This design was run with a modified .lib file in place of the original IHP SG13G2 PDK's. Gate delays, capacitances and power were changed (see the excerpt below), so these are not the results of the original IHP SG13G2. The PDK's .lef, .gds and wire RC files are unchanged.

==> config.mk <==
export PLATFORM = ihp-sg13g2
export DESIGN_NAME = dct_it_math
export DESIGN_NICKNAME = d
export VERILOG_FILES = /design/src/rtl/dct_it_math.sv
export SDC_FILE = /design/constraint.sdc
export NUM_CORES = 2
export LEC_CHECK = 0
export CORE_ASPECT_RATIO = 1.5
export CORE_MARGIN = 24
export CORE_UTILIZATION = 40
export CTS_BUF_LIST = sg13g2_buf_8
export CTS_CLUSTER_SIZE = 7
export DETAILED_ROUTE_END_ITERATION = 10
export DONT_BUFFER_PORTS = 1
export GPL_TIMING_DRIVEN = 1
export LIB_FILES = /design/modified/sg13g2_stdcell_typ_1p20V_25C.lib
export SETUP_SLACK_MARGIN = 0.1
export SYNTH_ARGS = -nofsm -noshare
export SYNTH_HDL_FRONTEND = slang
export SYNTH_SLANG_ARGS = --single-unit
==> constraint.sdc <==
create_clock -name clk_i -period 6 [get_ports clk_i]
set_input_delay 1.2 -clock clk_i [delete_from_list [all_inputs] [get_ports clk_i]]
set_output_delay 1.2 -clock clk_i [all_outputs]
set_load 0.1 [all_outputs]
==> src/rtl/dct_it_math.sv <==
// Inverse 8-point lifting binDCT: seven registered stages, one vector per cycle.
// The forward lifting steps are undone in reverse order with identical rounding.
module dct_it_math #(
   parameter int W_I   = 16,
   parameter int W_O   = 16,
   parameter int W_INT = W_I + 4
) (
   input  logic               clk_i,
   input  logic               rst_n,
   input  logic               in_valid_i,
   input  logic [8*W_I-1:0]   in_data_i,
   output logic               out_valid_o,
   output logic [8*W_O-1:0]   out_data_o
);

   typedef logic signed [W_INT-1:0] lane_t;

   localparam lane_t OMax = lane_t'((2 ** (W_O - 1)) - 1);
   localparam lane_t OMin = lane_t'(-(2 ** (W_O - 1)));

   // Round-half-away-from-zero of k*v/8.
   function automatic lane_t rnd(input logic [2:0] k, input lane_t v);
      logic signed [W_INT+3:0] ve, ke, p, m;
      ve = {{4{v[W_INT-1]}}, v};
      ke = {{(W_INT + 1){1'b0}}, k};
      p  = ve * ke;
      m  = p[W_INT+3] ? -p : p;
      m  = (m + (W_INT + 4)'(4)) >>> 3;
      return p[W_INT+3] ? -m[W_INT-1:0] : m[W_INT-1:0];
   endfunction

   // Floor of (a +/- b)/2, computed one bit wider so the sum cannot wrap.
   function automatic lane_t half(input lane_t a, input lane_t b, input logic sub);
      logic signed [W_INT:0] s;
      s = sub ? ({a[W_INT-1], a} - {b[W_INT-1], b}) : ({a[W_INT-1], a} + {b[W_INT-1], b});
      return s[W_INT:1];
   endfunction

   function automatic logic [W_O-1:0] sat(input lane_t v);
      if (v > OMax) return OMax[W_O-1:0];
      if (v < OMin) return OMin[W_O-1:0];
      return v[W_O-1:0];
   endfunction

   logic [6:0] vld_q;
   lane_t      s1_d [8], s1_q [8];
   lane_t      s2_d [8], s2_q [8];
   lane_t      s3_d [8], s3_q [8];
   lane_t      s4_d [8], s4_q [8];
   lane_t      s5_d [8], s5_q [8];
   lane_t      s6_d [8], s6_q [8];
   lane_t      x [8];
   logic [8*W_O-1:0] out_d, out_q;

   always_comb begin
      for (int i = 0; i < 8; i++) begin
         s1_d[i] = lane_t'($signed(in_data_i[i*W_I +: W_I]));
      end

      // Lanes: y0 c1 y2 c3 c4 y5 c6 y7
      s2_d    = s1_q;
      s2_d[1] = rnd(3'd4, s1_q[0]) - s1_q[1];
      s2_d[3] = s1_q[3] - rnd(3'd3, s1_q[2]);
      s2_d[4] = s1_q[4] + rnd(3'd1, s1_q[7]);
      s2_d[6] = s1_q[6] + rnd(3'd4, s1_q[5]);

      s3_d    = s2_q;
      s3_d[0] = s2_q[0] - s2_q[1];
      s3_d[2] = s2_q[2] + rnd(3'd3, s2_q[3]);
      s3_d[5] = s2_q[5] - rnd(3'd7, s2_q[6]);

      // Lanes: a0 a1 a2 a3 a4 b5 b6 a7
      s4_d[0] = half(s3_q[0], s3_q[3], 1'b0);
      s4_d[3] = half(s3_q[0], s3_q[3], 1'b1);
      s4_d[1] = half(s3_q[1], s3_q[2], 1'b0);
      s4_d[2] = half(s3_q[1], s3_q[2], 1'b1);
      s4_d[4] = half(s3_q[4], s3_q[5], 1'b0);
      s4_d[5] = half(s3_q[4], s3_q[5], 1'b1);
      s4_d[7] = half(s3_q[7], s3_q[6], 1'b0);
      s4_d[6] = half(s3_q[7], s3_q[6], 1'b1);

      s5_d    = s4_q;
      s5_d[5] = rnd(3'd5, s4_q[6]) - s4_q[5];

      s6_d    = s5_q;
      s6_d[6] = s5_q[6] - rnd(3'd3, s5_q[5]);

      x[0] = half(s6_q[0], s6_q[7], 1'b0);
      x[7] = half(s6_q[0], s6_q[7], 1'b1);
      x[1] = half(s6_q[1], s6_q[6], 1'b0);
      x[6] = half(s6_q[1], s6_q[6], 1'b1);
      x[2] = half(s6_q[2], s6_q[5], 1'b0);
      x[5] = half(s6_q[2], s6_q[5], 1'b1);
      x[3] = half(s6_q[3], s6_q[4], 1'b0);
      x[4] = half(s6_q[3], s6_q[4], 1'b1);

      out_d = '0;
      for (int i = 0; i < 8; i++) begin
         out_d[i*W_O +: W_O] = sat(x[i]);
      end
   end

   // Each stage loads only behind a valid vector so bubbles leave data untouched.
   always_ff @(posedge clk_i or negedge rst_n) begin
      if (!rst_n) begin
         vld_q <= '0;
         out_q <= '0;
         for (int i = 0; i < 8; i++) begin
            s1_q[i] <= '0;
            s2_q[i] <= '0;
            s3_q[i] <= '0;
            s4_q[i] <= '0;
            s5_q[i] <= '0;
            s6_q[i] <= '0;
         end
      end else begin
         vld_q <= {vld_q[5:0], in_valid_i};
         if (in_valid_i) s1_q <= s1_d;
         if (vld_q[0])   s2_q <= s2_d;
         if (vld_q[1])   s3_q <= s3_d;
         if (vld_q[2])   s4_q <= s4_d;
         if (vld_q[3])   s5_q <= s5_d;
         if (vld_q[4])   s6_q <= s6_d;
         if (vld_q[5])   out_q <= out_d;
      end
   end

   assign out_valid_o = vld_q[6];
   assign out_data_o  = out_q;

endmodule

==> ihp-sg13g2_excerpts/config.mk <==
# Some lines of ihp-sg13g2/config.mk
# A value set with ?= is a default, which the design's own settings replace.
export DONT_USE_CELLS += \
sg13g2_lgcp_1 \
sg13g2_sighold \
sg13g2_slgcp_1 \
sg13g2_dfrbp_2
export MIN_ROUTING_LAYER    ?= Metal2
export MAX_ROUTING_LAYER    ?= Metal5
==> ihp-sg13g2_excerpts/tech.lef <==
# Some lines of ihp-sg13g2/lef/sg13g2_tech.lef
LAYER Metal2
  TYPE ROUTING ;
  DIRECTION VERTICAL ;
  PITCH 0.48 ;
  WIDTH 0.20 ;
END Metal2
LAYER Metal3
  TYPE ROUTING ;
  DIRECTION HORIZONTAL ;
  PITCH 0.42 ;
  WIDTH 0.20 ;
END Metal3
LAYER Metal4
  TYPE ROUTING ;
  DIRECTION VERTICAL ;
  PITCH 0.48 ;
  WIDTH 0.20 ;
END Metal4
LAYER Metal5
  TYPE ROUTING ;
  DIRECTION HORIZONTAL ;
  PITCH 0.42 ;
  WIDTH 0.20 ;
END Metal5
# Some lines of ihp-sg13g2/lef/sg13g2_stdcell.lef
SITE CoreSite
  CLASS CORE ;
  SIZE 0.48 BY 3.78 ;
END CoreSite
==> ihp-sg13g2_excerpts/setRC.tcl <==
# Some lines of ihp-sg13g2/setRC.tcl
# Resistance in kohm and capacitance in pF, per um of wire. Final timing uses extracted values instead.
set_layer_rc -layer Metal2 -resistance 2.53519E-03 -capacitance 1.69121E-04
set_layer_rc -layer Metal3 -resistance 1.54329E-03 -capacitance 1.82832E-04
set_layer_rc -layer Metal4 -resistance 6.31424E-04 -capacitance 1.66454E-04
set_layer_rc -layer Metal5 -resistance 6.84051E-04 -capacitance 8.57431E-05
set_wire_rc -signal -resistance 2.07259E-03 -capacitance 1.73072E-04
set_wire_rc -clock -resistance 2.48603E-03 -capacitance 1.44812E-04
==> ihp-sg13g2_excerpts/modified/cells.lib <==
/* modified .lib: these are not the original PDK's values */
/* An excerpt, not the whole library; the values are the modified ones that the flow read. It holds,
   for a selection of cell families, the type with the most instances after synthesis. Some cells of
   the worst setup path after layout are included. Some of that path's arcs have their delay table,
   with only the index points near the path's slews and loads. The other tables are samples, cut to
   their first index points. Other cells, attributes and tables are omitted. */
/* /design/modified/sg13g2_stdcell_typ_1p20V_25C.lib (modified) */
library (sg13g2_stdcell_typ_1p20V_25C) {
  delay_model : table_lookup;
  capacitive_load_unit (1,pf);
  leakage_power_unit : "1pW";
  time_unit : "1ns";
  voltage_unit : "1V";
  input_threshold_pct_fall : 50;
  input_threshold_pct_rise : 50;
  nom_voltage : 1.2;
  output_threshold_pct_fall : 50;
  output_threshold_pct_rise : 50;
  slew_lower_threshold_pct_fall : 20;
  slew_lower_threshold_pct_rise : 20;
  slew_upper_threshold_pct_fall : 80;
  slew_upper_threshold_pct_rise : 80;
  power_lut_template (POWER_7x7ds1) {
    variable_1 : input_transition_time;
    variable_2 : total_output_net_capacitance;
  }
  lu_table_template (TIMING_DELAY_7x7ds1) {
    variable_1 : input_net_transition;
    variable_2 : total_output_net_capacitance;
  }
  power_lut_template (passive_POWER_7x1ds1) {
    variable_1 : input_transition_time;
  }
  cell (sg13g2_a21oi_1) {
    area : 9.072;
    cell_leakage_power : 97.3055;
    pin (Y) {
      direction : "output";
      function : "!((A1*A2)+B1)";
      max_capacitance : 0.3;
      timing () {
        related_pin : "A2";
        timing_sense : negative_unate;
        timing_type : combinational;
        cell_rise (TIMING_DELAY_7x7ds1) {
          index_1 ("0.0186, 0.0966");
          index_2 ("0.001, 0.0234");
          values ( \
            "0.0324178, 0.110006", \
            "0.0490435, 0.129586" \
          );
        }
      }
    }
    pin (A1) {
      direction : "input";
      capacitance : 0.00253169;
    }
    pin (A2) {
      direction : "input";
      capacitance : 0.00256157;
    }
    pin (B1) {
      direction : "input";
      capacitance : 0.00241776;
    }
  }
  cell (sg13g2_and2_1) {
    area : 9.072;
    cell_leakage_power : 105.96;
    pin (X) {
      direction : "output";
      function : "(A*B)";
      max_capacitance : 0.3;
      timing () {
        related_pin : "A";
        timing_sense : positive_unate;
        timing_type : combinational;
        cell_rise (TIMING_DELAY_7x7ds1) {
          index_1 ("0.0186, 0.0966, 0.174");
          index_2 ("0.001, 0.0234");
          values ( \
            "0.0457453, 0.0932066", \
            "0.0679562, 0.116089", \
            "0.0825316, 0.131235" \
          );
        }
      }
    }
    pin (A) {
      direction : "input";
      capacitance : 0.00205947;
    }
    pin (B) {
      direction : "input";
      capacitance : 0.00205426;
    }
  }
  cell (sg13g2_buf_1) {
    area : 7.2576;
    cell_leakage_power : 126.865;
    pin (X) {
      direction : "output";
      function : "A";
      max_capacitance : 0.3;
      timing () {
        related_pin : "A";
        timing_sense : positive_unate;
        timing_type : combinational;
        cell_fall (TIMING_DELAY_7x7ds1) {
          index_1 ("0.0186, 0.0966");
          index_2 ("0.001, 0.0234, 0.039");
          values ( \
            "0.0490094, 0.100339, 0.13278", \
            "0.0794976, 0.132186, 0.164689" \
          );
        }
      }
    }
    pin (A) {
      direction : "input";
      capacitance : 0.00201442;
    }
  }
  cell (sg13g2_dfrbpq_1) {
    area : 48.9888;
    cell_leakage_power : 546.252;
    pin (Q) {
      direction : "output";
      function : "IQ";
      max_capacitance : 0.3;
      timing () {
        related_pin : "CLK";
        timing_sense : non_unate;
        timing_type : rising_edge;
        cell_fall (TIMING_DELAY_7x7ds1) {
          index_1 ("0.0186, 0.0966");
          index_2 ("0.001, 0.0234, 0.039");
          values ( \
            "0.140399, 0.190297, 0.221795", \
            "0.174624, 0.224636, 0.256259" \
          );
        }
      }
    }
    pin (CLK) {
      direction : "input";
      capacitance : 0.0026035;
      internal_power () {
        rise_power (passive_POWER_7x1ds1) {
          index_1 ("0.0186, 0.0966");
          values ( \
            "0.012041, 0.0116199" \
          );
        }
      }
    }
    pin (D) {
      direction : "input";
      capacitance : 0.00133444;
    }
    pin (RESET_B) {
      direction : "input";
      capacitance : 0.00478146;
    }
    ff (IQ,IQN) {
      clear : "RESET_B'";
      clocked_on : "CLK";
      next_state : "D";
    }
  }
  cell (sg13g2_inv_1) {
    area : 5.4432;
    cell_leakage_power : 76.2339;
    pin (Y) {
      direction : "output";
      function : "!(A)";
      max_capacitance : 0.3;
      timing () {
        related_pin : "A";
        timing_sense : negative_unate;
        timing_type : combinational;
        cell_rise (TIMING_DELAY_7x7ds1) {
          index_1 ("0.0186, 0.0966, 0.174");
          index_2 ("0.001, 0.0234");
          values ( \
            "0.0201534, 0.083199", \
            "0.0390367, 0.124831", \
            "0.0484701, 0.157809" \
          );
        }
      }
    }
    pin (A) {
      direction : "input";
      capacitance : 0.00223661;
    }
  }
  cell (sg13g2_mux2_1) {
    area : 18.144;
    cell_leakage_power : 293.143;
    pin (X) {
      direction : "output";
      function : "(!S*A0)+(S*A1)";
      max_capacitance : 0.3;
      timing () {
        related_pin : "A1";
        timing_sense : positive_unate;
        timing_type : combinational;
        cell_fall (TIMING_DELAY_7x7ds1) {
          index_1 ("0.0186, 0.0966, 0.174");
          index_2 ("0.001, 0.0234");
          values ( \
            "0.0669255, 0.11852", \
            "0.0887857, 0.141062", \
            "0.105362, 0.159104" \
          );
        }
      }
      internal_power () {
        related_pin : "S";
        rise_power (POWER_7x7ds1) {
          index_1 ("0.0186, 0.0966, 0.174");
          index_2 ("0.001, 0.0234, 0.039");
          values ( \
            "0.0109829, 0.0114434, 0.0114767", \
            "0.0108724, 0.0113095, 0.0113802", \
            "0.0108346, 0.0111861, 0.0112607" \
          );
        }
      }
    }
    pin (A0) {
      direction : "input";
      capacitance : 0.00266933;
    }
    pin (A1) {
      direction : "input";
      capacitance : 0.00276923;
    }
    pin (S) {
      direction : "input";
      capacitance : 0.0048483;
    }
  }
  cell (sg13g2_nand2_1) {
    area : 7.2576;
    cell_leakage_power : 47.9349;
    pin (Y) {
      direction : "output";
      function : "!(A*B)";
      max_capacitance : 0.3;
    }
    pin (A) {
      direction : "input";
      capacitance : 0.00288593;
    }
    pin (B) {
      direction : "input";
      capacitance : 0.00297812;
    }
  }
  cell (sg13g2_nand2_2) {
    area : 10.8864;
    pin (Y) {
      direction : "output";
      function : "!(A*B)";
      max_capacitance : 0.6;
      timing () {
        related_pin : "B";
        timing_sense : negative_unate;
        timing_type : combinational;
        cell_fall (TIMING_DELAY_7x7ds1) {
          index_1 ("0.0186, 0.0966");
          index_2 ("0.001, 0.0468");
          values ( \
            "0.0332044, 0.131853", \
            "0.0567819, 0.168451" \
          );
        }
      }
    }
    pin (A) {
      direction : "input";
      capacitance : 0.00559162;
    }
    pin (B) {
      direction : "input";
      capacitance : 0.00571313;
    }
  }
  cell (sg13g2_nor2_1) {
    area : 7.2576;
    cell_leakage_power : 100.337;
    pin (Y) {
      direction : "output";
      function : "!(A+B)";
      max_capacitance : 0.3;
      timing () {
        related_pin : "A";
        timing_sense : negative_unate;
        timing_type : combinational;
        cell_fall (TIMING_DELAY_7x7ds1) {
          index_1 ("0.0186, 0.0966, 0.174");
          index_2 ("0.001, 0.0234");
          values ( \
            "0.0163456, 0.0498287", \
            "0.0334339, 0.0801106", \
            "0.0432334, 0.103119" \
          );
        }
      }
    }
    pin (A) {
      direction : "input";
      capacitance : 0.00228051;
    }
    pin (B) {
      direction : "input";
      capacitance : 0.00218929;
    }
  }
  cell (sg13g2_o21ai_1) {
    area : 9.072;
    cell_leakage_power : 70.9184;
    pin (Y) {
      direction : "output";
      function : "!((A1+A2)*B1)";
      max_capacitance : 0.3;
      timing () {
        related_pin : "A1";
        timing_sense : negative_unate;
        timing_type : combinational;
        cell_rise (TIMING_DELAY_7x7ds1) {
          index_1 ("0.0186, 0.0966, 0.174");
          index_2 ("0.001, 0.0234");
          values ( \
            "0.0474575, 0.158775", \
            "0.0676973, 0.181783", \
            "0.0808576, 0.201473" \
          );
        }
      }
    }
    pin (A1) {
      direction : "input";
      capacitance : 0.00364127;
    }
    pin (A2) {
      direction : "input";
      capacitance : 0.00360785;
    }
    pin (B1) {
      direction : "input";
      capacitance : 0.0034664;
    }
  }
  cell (sg13g2_or2_1) {
    area : 9.072;
    cell_leakage_power : 78.1286;
    pin (X) {
      direction : "output";
      function : "(A+B)";
      max_capacitance : 0.3;
    }
    pin (A) {
      direction : "input";
      capacitance : 0.00232062;
    }
    pin (B) {
      direction : "input";
      capacitance : 0.00215929;
    }
  }
  cell (sg13g2_or4_1) {
    area : 14.5152;
    pin (X) {
      direction : "output";
      function : "(A+B+C+D)";
      max_capacitance : 0.3;
      timing () {
        related_pin : "D";
        timing_sense : positive_unate;
        timing_type : combinational;
        cell_rise (TIMING_DELAY_7x7ds1) {
          index_1 ("0.174, 0.3294, 0.6408");
          index_2 ("0.001, 0.0234");
          values ( \
            "0.0955233, 0.151213", \
            "0.1222, 0.18055", \
            "0.15803, 0.223901" \
          );
        }
      }
    }
    pin (A) {
      direction : "input";
      capacitance : 0.00243258;
    }
    pin (B) {
      direction : "input";
      capacitance : 0.00234732;
    }
    pin (C) {
      direction : "input";
      capacitance : 0.00231653;
    }
    pin (D) {
      direction : "input";
      capacitance : 0.00223935;
    }
  }
  cell (sg13g2_xnor2_1) {
    area : 14.5152;
    cell_leakage_power : 112.965;
    pin (Y) {
      direction : "output";
      function : "!(A^B)";
      max_capacitance : 0.3;
      timing () {
        related_pin : "B";
        timing_sense : non_unate;
        timing_type : combinational;
        cell_rise (TIMING_DELAY_7x7ds1) {
          index_1 ("0.0186, 0.0966, 0.174");
          index_2 ("0.001, 0.0234");
          values ( \
            "0.042426, 0.162189", \
            "0.0678952, 0.194601", \
            "0.0838684, 0.225447" \
          );
        }
      }
      internal_power () {
        related_pin : "B";
        rise_power (POWER_7x7ds1) {
          index_1 ("0.0186, 0.0966");
          index_2 ("0.001, 0.0234, 0.039");
          values ( \
            "0.00803421, 0.00800082, 0.00781854", \
            "0.00769364, 0.00785287, 0.00781418" \
          );
        }
      }
    }
    pin (A) {
      direction : "input";
      capacitance : 0.00590288;
    }
    pin (B) {
      direction : "input";
      capacitance : 0.00534273;
    }
  }
}
# results with the modified .lib
; ---- Yosys cells after proc, flatten, opt, wreduce, memory -nomap -nowiden
; Cells that the tools add are included.
[totals]
regBits = 1043
input_bits = 131
elab_cells = 192
[classes]
n_addsub = 49
mux = 72
n_mul = 5
magnitude_cmp = 16
[op_table]
columns = cell, n
row1 = $mux 16, 32
row2 = $add 23x4->23 const B, 8
row3 = $mux 23, 8
row4 = $gt 20x16->1 const B, 8
row5 = $lt 20x16->1 const B, 8
row6 = $mux 20, 8
row7 = $neg 20->20, 8
row8 = $add 20x20->21, 7
row9 = $sub 20x20->21, 7
row10 = $neg 23->23, 4
row11 = $add 16x20->20, 3
row12 = $sub 16x20->20, 3
row13 = $mul 20x4->24 const B, 2
row14 = $mul 20x3->23 const B, 2
row15 = $neg 18->23, 2
row16 = $sub 20x20->20, 2
row17 = $mux 1, 24
row18 = $neg 16->23, 1
row19 = $neg 19->23, 1
row20 = $add 16x20->21, 1
row21 = $sub 16x20->21, 1
row22 = $sub 20x16->20, 1
row23 = $mul 16x3->19 const B, 1

; ---- Longest topological paths before layout
[depth]
ltp_word = 7
ltp_mapped = 34
depth_no_buf = 22

; ---- Worst setup path before layout
; No wires, ideal clock.
[synth_timing]
path_type = flip-flop to flip-flop
start = reg s2_q[26] (netlist name)
end = reg s3_q[56] (netlist name)
setup_ns = 0.105
arrival_ns = 2.661
t_required_ns = 5.895
path_stages_with_launch = 32
path_buffers = 10
synth_period_minus_slack_ns = 2.767
setup_slack_ns = 3.233
path_cell_list = dfrbpq_1 buf_16 xnor2_1 xor2_1 buf_8 or3_1 buf_8 nand3_1 nand3_1 buf_8 a21o_2 buf_8 nand4_1 and2_1 buf_4 xnor2_1 nand4_1 a21oi_2 buf_8 xnor2_1 xnor2_1 or2_1 buf_1 a21oi_1 nor4_1 buf_4 a221oi_1 a22oi_1 buf_4 mux2_1 xnor2_1 a21oi_2
[synth_via]
elab_chain_len = 7
[synth_rtl]
columns = item, line
row1 = from (decl), 47  ; lane_t s2_d [8], s2_q [8];
row2 = "from (signal, indexed assignment)", 110  ; s2_q[i] <= '0;
row3 = from (signal assigned), 119  ; if (vld_q[0]) s2_q <= s2_d;
row4 = $mul 20x4->24 (*), 26  ; p = ve * ke;
row5 = $neg 23->23, 27  ; m = p[W_INT+3] ? -p : p;
row6 = $mux 23, 27
row7 = $add 23x4->23, 28  ; m = (m + (W_INT + 4)'(4)) >>> 3;
row8 = $neg 20->20, 29  ; return p[W_INT+3] ? -m[W_INT-1:0] : m[W_INT-1:0];
row9 = $mux 20 (*), 29
row10 = $sub 16x20->20 (*), 70  ; s3_d[5] = s2_q[5] - rnd(3'd7, s2_q[6]);
row11 = "to (signal, indexed assignment)", 111  ; s3_q[i] <= '0;
row12 = to (signal assigned), 120  ; if (vld_q[1]) s3_q <= s3_d;
row13 = to (decl), 48  ; lane_t s3_d [8], s3_q [8];
; Every way passes the cells marked *; elsewhere a longest branch is shown, timed or not.
; A chain may end at the register's enable or synchronous reset.

; ---- Worst setup path after layout
[layout_timing]
start = reg s4_q[21] (netlist name)
end = reg s5_q[58] (netlist name)
[layout_via]
elab_chain_len = 7
[layout_rtl]
columns = item, line
row1 = from (decl), 49  ; lane_t s4_d [8], s4_q [8];
row2 = "from (signal, indexed assignment)", 112  ; s4_q[i] <= '0;
row3 = from (signal assigned), 121  ; if (vld_q[2]) s4_q <= s4_d;
row4 = $mul 20x4->24 (*), 26
row5 = $neg 23->23, 27
row6 = $mux 23, 27
row7 = $add 23x4->23, 28
row8 = $neg 20->20, 29
row9 = $mux 20 (*), 29
row10 = $sub 20x20->20 (*), 83  ; s5_d[5] = rnd(3'd5, s4_q[6]) - s4_q[5];
row11 = "to (signal, indexed assignment)", 113  ; s5_q[i] <= '0;
row12 = to (signal assigned), 122  ; if (vld_q[3]) s5_q <= s5_d;
row13 = to (decl), 50  ; lane_t s5_d [8], s5_q [8];
; Marked as above.

; ---- Cells and area after synthesis, for the excerpt's cell types
[synth_cell_usage]
columns = cell, n, total_area_um2
row1 = buf_1, 1058, 7678.5
row2 = dfrbpq_1, 1018, 49870.6
row3 = nand2_1, 844, 6125.4
row4 = o21ai_1, 807, 7321.1
row5 = xnor2_1, 727, 10552.6
row6 = nor2_1, 725, 5261.8
row7 = a21oi_1, 691, 6268.8
row8 = mux2_1, 548, 9942.9
row9 = inv_1, 437, 2378.7
row10 = and2_1, 149, 1351.7
row11 = or2_1, 116, 1052.4
row12 = or4_1, 24, 348.4
row13 = nand2_2, 7, 76.2
row14 = types not in the excerpt (25), 2273, 25864.5
row15 = all cells, 9424, 134093.4

; ---- Cell delays on the worst setup path of the routed design
; With extracted wires. A load is pins plus wire; the timer also models wire resistance, so a delay can differ from the table's value at that load.
[layout_launch]
path_type = flip-flop to flip-flop
launch_clock_arrival_ns = 0.4209
[layout_path_arcs]
columns = cell, pins, edge_in_out, wire_delay_in_ns, input_transition_ns, fanout, output_load_pF, cell_delay_ns, t_out_ns
row1 = dfrbpq_1, CLK -> Q, rise -> fall, 0.0000, 0.0241, 6, 0.0233, 0.1924, 0.6133
row2 = buf_1, A -> X, fall -> fall, 0.0002, 0.0706, 6, 0.0256, 0.1259, 0.7394
row3 = buf_1, A -> X, fall -> fall, 0.0004, 0.0796, 8, 0.0283, 0.1354, 0.8751
row4 = buf_1, A -> X, fall -> fall, 0.0002, 0.0873, 8, 0.0344, 0.1509, 1.0263
row5 = o21ai_1, A1 -> Y, fall -> rise, 0.0004, 0.1042, 2, 0.0099, 0.1145, 1.1412
row6 = nand2_2, B -> Y, rise -> fall, 0.0000, 0.0948, 3, 0.0133, 0.0860, 1.2273
row7 = nand3_1, B -> Y, fall -> rise, 0.0001, 0.0616, 1, 0.0035, 0.0522, 1.2796
row8 = nand4_1, D -> Y, rise -> fall, 0.0000, 0.0409, 2, 0.0163, 0.2099, 1.4895
row9 = a22oi_1, A1 -> Y, fall -> rise, 0.0006, 0.2051, 8, 0.0442, 0.2229, 1.7130
row10 = or4_1, D -> X, rise -> rise, 0.0010, 0.2311, 1, 0.0039, 0.1127, 1.8267
row11 = nand4_1, C -> Y, rise -> fall, 0.0000, 0.0278, 6, 0.0252, 0.2716, 2.0984
row12 = o21ai_1, A2 -> Y, fall -> rise, 0.0003, 0.2946, 1, 0.0043, 0.1152, 2.2139
row13 = nand3_1, A -> Y, rise -> fall, 0.0000, 0.0847, 3, 0.0178, 0.1728, 2.3867
row14 = xnor2_1, A -> Y, fall -> rise, 0.0002, 0.1678, 4, 0.0153, 0.1721, 2.5590
row15 = nand4_1, A -> Y, rise -> fall, 0.0001, 0.1514, 2, 0.0082, 0.1580, 2.7171
row16 = nand3_1, B -> Y, fall -> rise, 0.0001, 0.1360, 1, 0.0075, 0.0898, 2.8070
row17 = xor2_1, B -> X, rise -> rise, 0.0001, 0.0660, 4, 0.0210, 0.1887, 2.9957
row18 = nand3_1, A -> Y, rise -> fall, 0.0002, 0.1872, 1, 0.0043, 0.1117, 3.1077
row19 = a21oi_1, A2 -> Y, fall -> rise, 0.0000, 0.0851, 1, 0.0064, 0.0660, 3.1738
row20 = xnor2_1, B -> Y, rise -> rise, 0.0000, 0.0482, 3, 0.0160, 0.1342, 3.3080
row21 = nand2_1, B -> Y, rise -> fall, 0.0002, 0.1517, 2, 0.0068, 0.0993, 3.4075
row22 = a221oi_1, B1 -> Y, fall -> rise, 0.0000, 0.0627, 2, 0.0091, 0.1085, 3.5161
row23 = nor2_1, A -> Y, rise -> fall, 0.0001, 0.1042, 2, 0.0097, 0.0531, 3.5692
row24 = xnor2_1, A -> Y, fall -> fall, 0.0000, 0.0354, 1, 0.0043, 0.0838, 3.6531
row25 = mux2_1, A1 -> X, fall -> fall, 0.0000, 0.0435, 1, 0.0018, 0.0758, 3.7289
[layout_path_end]
arrival_ns = 3.7289
t_required_ns = 6.3152
setup_slack_ns = 2.5863

# results with the modified .lib
==> results.md <==
- Tcrit/Tclk final: 0.5690
- Postcts setup bufs: 0
- Core region area: about 0.33 mm^2
- Main combinational cell family by area after synthesis: simple AND/OR/NAND/NOR gates
- CP Capture Type: register
- Clock latency on the worst-skew pair: about 0.44 ns
- Root Driver: buf_8
- Vias in the first global route: 58,358
- CP arrival: 3.73 ns
- Port bufs: 0
- RSZ-0062 raised after global routing: no
- # fillers: between 20,000 and 25,000
- Crit path time final: 3.414 ns
- Worst r2r src: s4_q[21]
- Unique cell type count in the Yosys netlist: 38
- Hold Crit Depth: 2
- Detail Route Antenna Nets: 0
- RePlAce Congestion: 0.5163
- Share of post-route cells with drive strength above 1: 0.02660
- Max Fanout on Critical Path: 8
- Synthesized cell area: 0.1341 mm^2
- Worst EP required: 6.32 ns
- Post-CTS Resized: 0
- Final Non-Filler Cells: 8,911
- DR WL Metal4: 11,680 um
- Seq/Total Area, Yosys: 0.3719
- Post-synthesis simple-gate area fraction: 0.1935
- Starting Density: 0.4038
- Wirelength, routed: 263,700 um
- Antenna violations before repair: 2
- CTS Buffer Depth: 4
- Clock Skews: about 0.025 ns
- DR WL/cell: 29.59 um
- Setup WS pre-CTS: 2.612 ns
- Hold WC Path Type: register to register
- Register bit count reported by yosys: between 1,000 and 1,500
- First-pass DRT Iterations: 5
- Mapped Nets: 9,555
- Xor and xnor area share after synthesis: 0.1010
- Die Y: ~760 um
- Synth Warn #: 1
- Placed cells: 8,697
- Grt ovf: 0
- Hold_buf cts: 0
- Startpoint types: register
- TritonCTS clock tree: done
- Clock-pin transition on the worst setup and hold timing paths: 0.03 ns
- FF-to-FF setup slack: 2.59 ns
- Worst Slack Setup Final: 2.586 ns
- Total GRT Usage: 0.08365
- Final Max Tran Viols: 0
- Most common cell after layout, fill and taps aside: dfrbpq_1
- Hold Path End: s2_q[70]
- Fin Setup TNS: 0 ns
- DRT iter0 DRCs: 3,924
- CTS H-tree depth: 5
- Slew @ Worst Pin: approximately 0.45 ns
- Slew HR: 0.8193
- Max-capacitance violation count: 0
- IO Pins: 260
- Outcome: finished with violations
- Hold path startpoint: s2_q[70]
- Crit Reg-Reg Endpoint: s5_q[58]
- Well Taps: 0
- Residual DRC: 0
- Mean Syn Cell Area: 14.23 um^2
- Largest net degree at the start of global routing: about 180
- DIE AREA: between 0.3 and 0.4 mm^2
- Area Overhead vs Synth: -1.399%
- Commonest cells after routing, fill and taps aside: dfrbpq_1, nand2_1, o21ai_1
- Clock sink count: 1,018
- Metal2 wire length: 135,500 um
- First-pass GRT wire length: between 400,000 and 500,000 um
- Vias: ~60,000
- Max-fanout violation count: 1
- WS Path Type: register to register
- TritonCTS Buffers: 196
- Fmax: about 290 MHz
- Diode count: 0
- # setup viols final: 0
- Rows: around 190
- Die span in x: 520.8 um
- Primary FF master, synth: dfrbpq_1
- Metal3 WL: 116,500 um
- Via-to-Cell Ratio: 6.764
- Post-synthesis mux area share: 0.07415
- Synth Instances: ~9,400
- Failing checks: max-fanout violations
- Compound-Gate Fraction of Synth Area: 0.1555
- R2r worst-path depth: 24
- Post-DP HPWL: approximately 210,000 um
- Hold Violations, Final: 0
- Fin nets: 9,026
## sequential cells by signal, summed over array words and instances, names as in the netlist
name / flops
out_data_o: 128
s1_q: 128
s2_q: 132
s3_q: 143
s4_q: 160
s5_q: 160
s6_q: 160
vld_q: 7
## through the flow
| step | cell area [um^2] | hold WS [ns] | util |
|---|---|---|---|
| 2_1_floorplan | 134100 | 0.1723 | - |
| 3_3_place_gp | 127300 | 0.2285 | 0.3832 |
| 3_5_place_dp | 127300 | 0.2284 | 0.3832 |
| 4_1_cts | 132200 | 0.2189 | 0.3982 |
| 5_1_grt | 132200 | 0.2285 | 0.3982 |
| 6_report | 132200 | 0.2355 | 0.3982 |
## Yosys cell counts, drive strengths merged, types with 78 or more instances
master,count,share of area
buf,1368,0.086
dfrbpq,1018,0.37
nand2,851,0.046
o21ai,807,0.055
xnor2,727,0.079
nor2,726,0.039
a21oi,694,0.047
mux2,548,0.074
inv,442,0.018
a22oi,235,0.019
nor3,232,0.016
nand2b,218,0.015
xor2,206,0.022
nand3,199,0.013
a21o,175,0.017
nor2b,169,0.011
a221oi,168,0.018
and2,149,0.010
or2,116,0.0078
nor4,79,0.0067
nand4,78,0.0063
## kinds of logic (layout without fill, tap and decap cells)
| logic type | Yosys count | after routing |
|---|---|---|
| XOR/XNOR | 933 | 933 |
| AND/OR/NAND/NOR | 3036 | 3036 |
| flip-flops | 1018 | 1018 |
| multiplexers | 548 | 548 |
| AO/OA/AOI/OAI | 2079 | 2079 |
| buffers and inverters | 1810 | 1297 |
## worst max path at each step
stage	from	end	slack, ns	depth (start not counted)
2_1_floorplan	s2_q[26]	s3_q[56]	3.23	31
5_1_grt	s4_q[21]	s5_q[58]	2.25	24
3_3_place_gp	s4_q[21]	s5_q[58]	2.68	24
4_1_cts	s4_q[21]	s5_q[58]	2.61	24
3_5_place_dp	rst_n	s3_q[108]	2.61	9
6_report	s4_q[21]	s5_q[58]	2.59	24
## layout make-up
cell class | instances | area [um^2] | share of cell area
clock buffer | 209 | 4930 | 0.03728
inverter | 442 | 2415 | 0.01826
timing repair buffer | 641 | 4685 | 0.03543
multi-input combinational | 6596 | 70280 | 0.5315
sequential | 1018 | 49870 | 0.3772
clock inverter | 5 | 43.55 | 0.0003293
## layer usage
layer / GRT usage / part of all wire / up-vias
Metal1: - / - / 31002
Metal2: 0.2040 / 0.51 / 27562
Metal3: 0.1335 / 0.44 / 1704
Metal4: 0.003649 / 0.044 / 7
Metal5: 0 / 0.00012 / -
## worst max-delay path, stage by stage, from the launching register on
cell	delay [ns]
dfrbpq_1	0.19
buf_1	0.13
buf_1	0.14
buf_1	0.15
o21ai_1	0.11
nand2_2	0.09
nand3_1	0.05
nand4_1	0.21
a22oi_1	0.22
or4_1	0.11
nand4_1	0.27
o21ai_1	0.12
nand3_1	0.17
xnor2_1	0.17
nand4_1	0.16
nand3_1	0.09
xor2_1	0.19
nand3_1	0.11
a21oi_1	0.07
xnor2_1	0.13
nand2_1	0.10
a221oi_1	0.11
nor2_1	0.05
xnor2_1	0.08
mux2_1	0.08
Power is not shown: default switching activity piles up to over one toggle a cycle in this logic, so the estimate is an artifact.
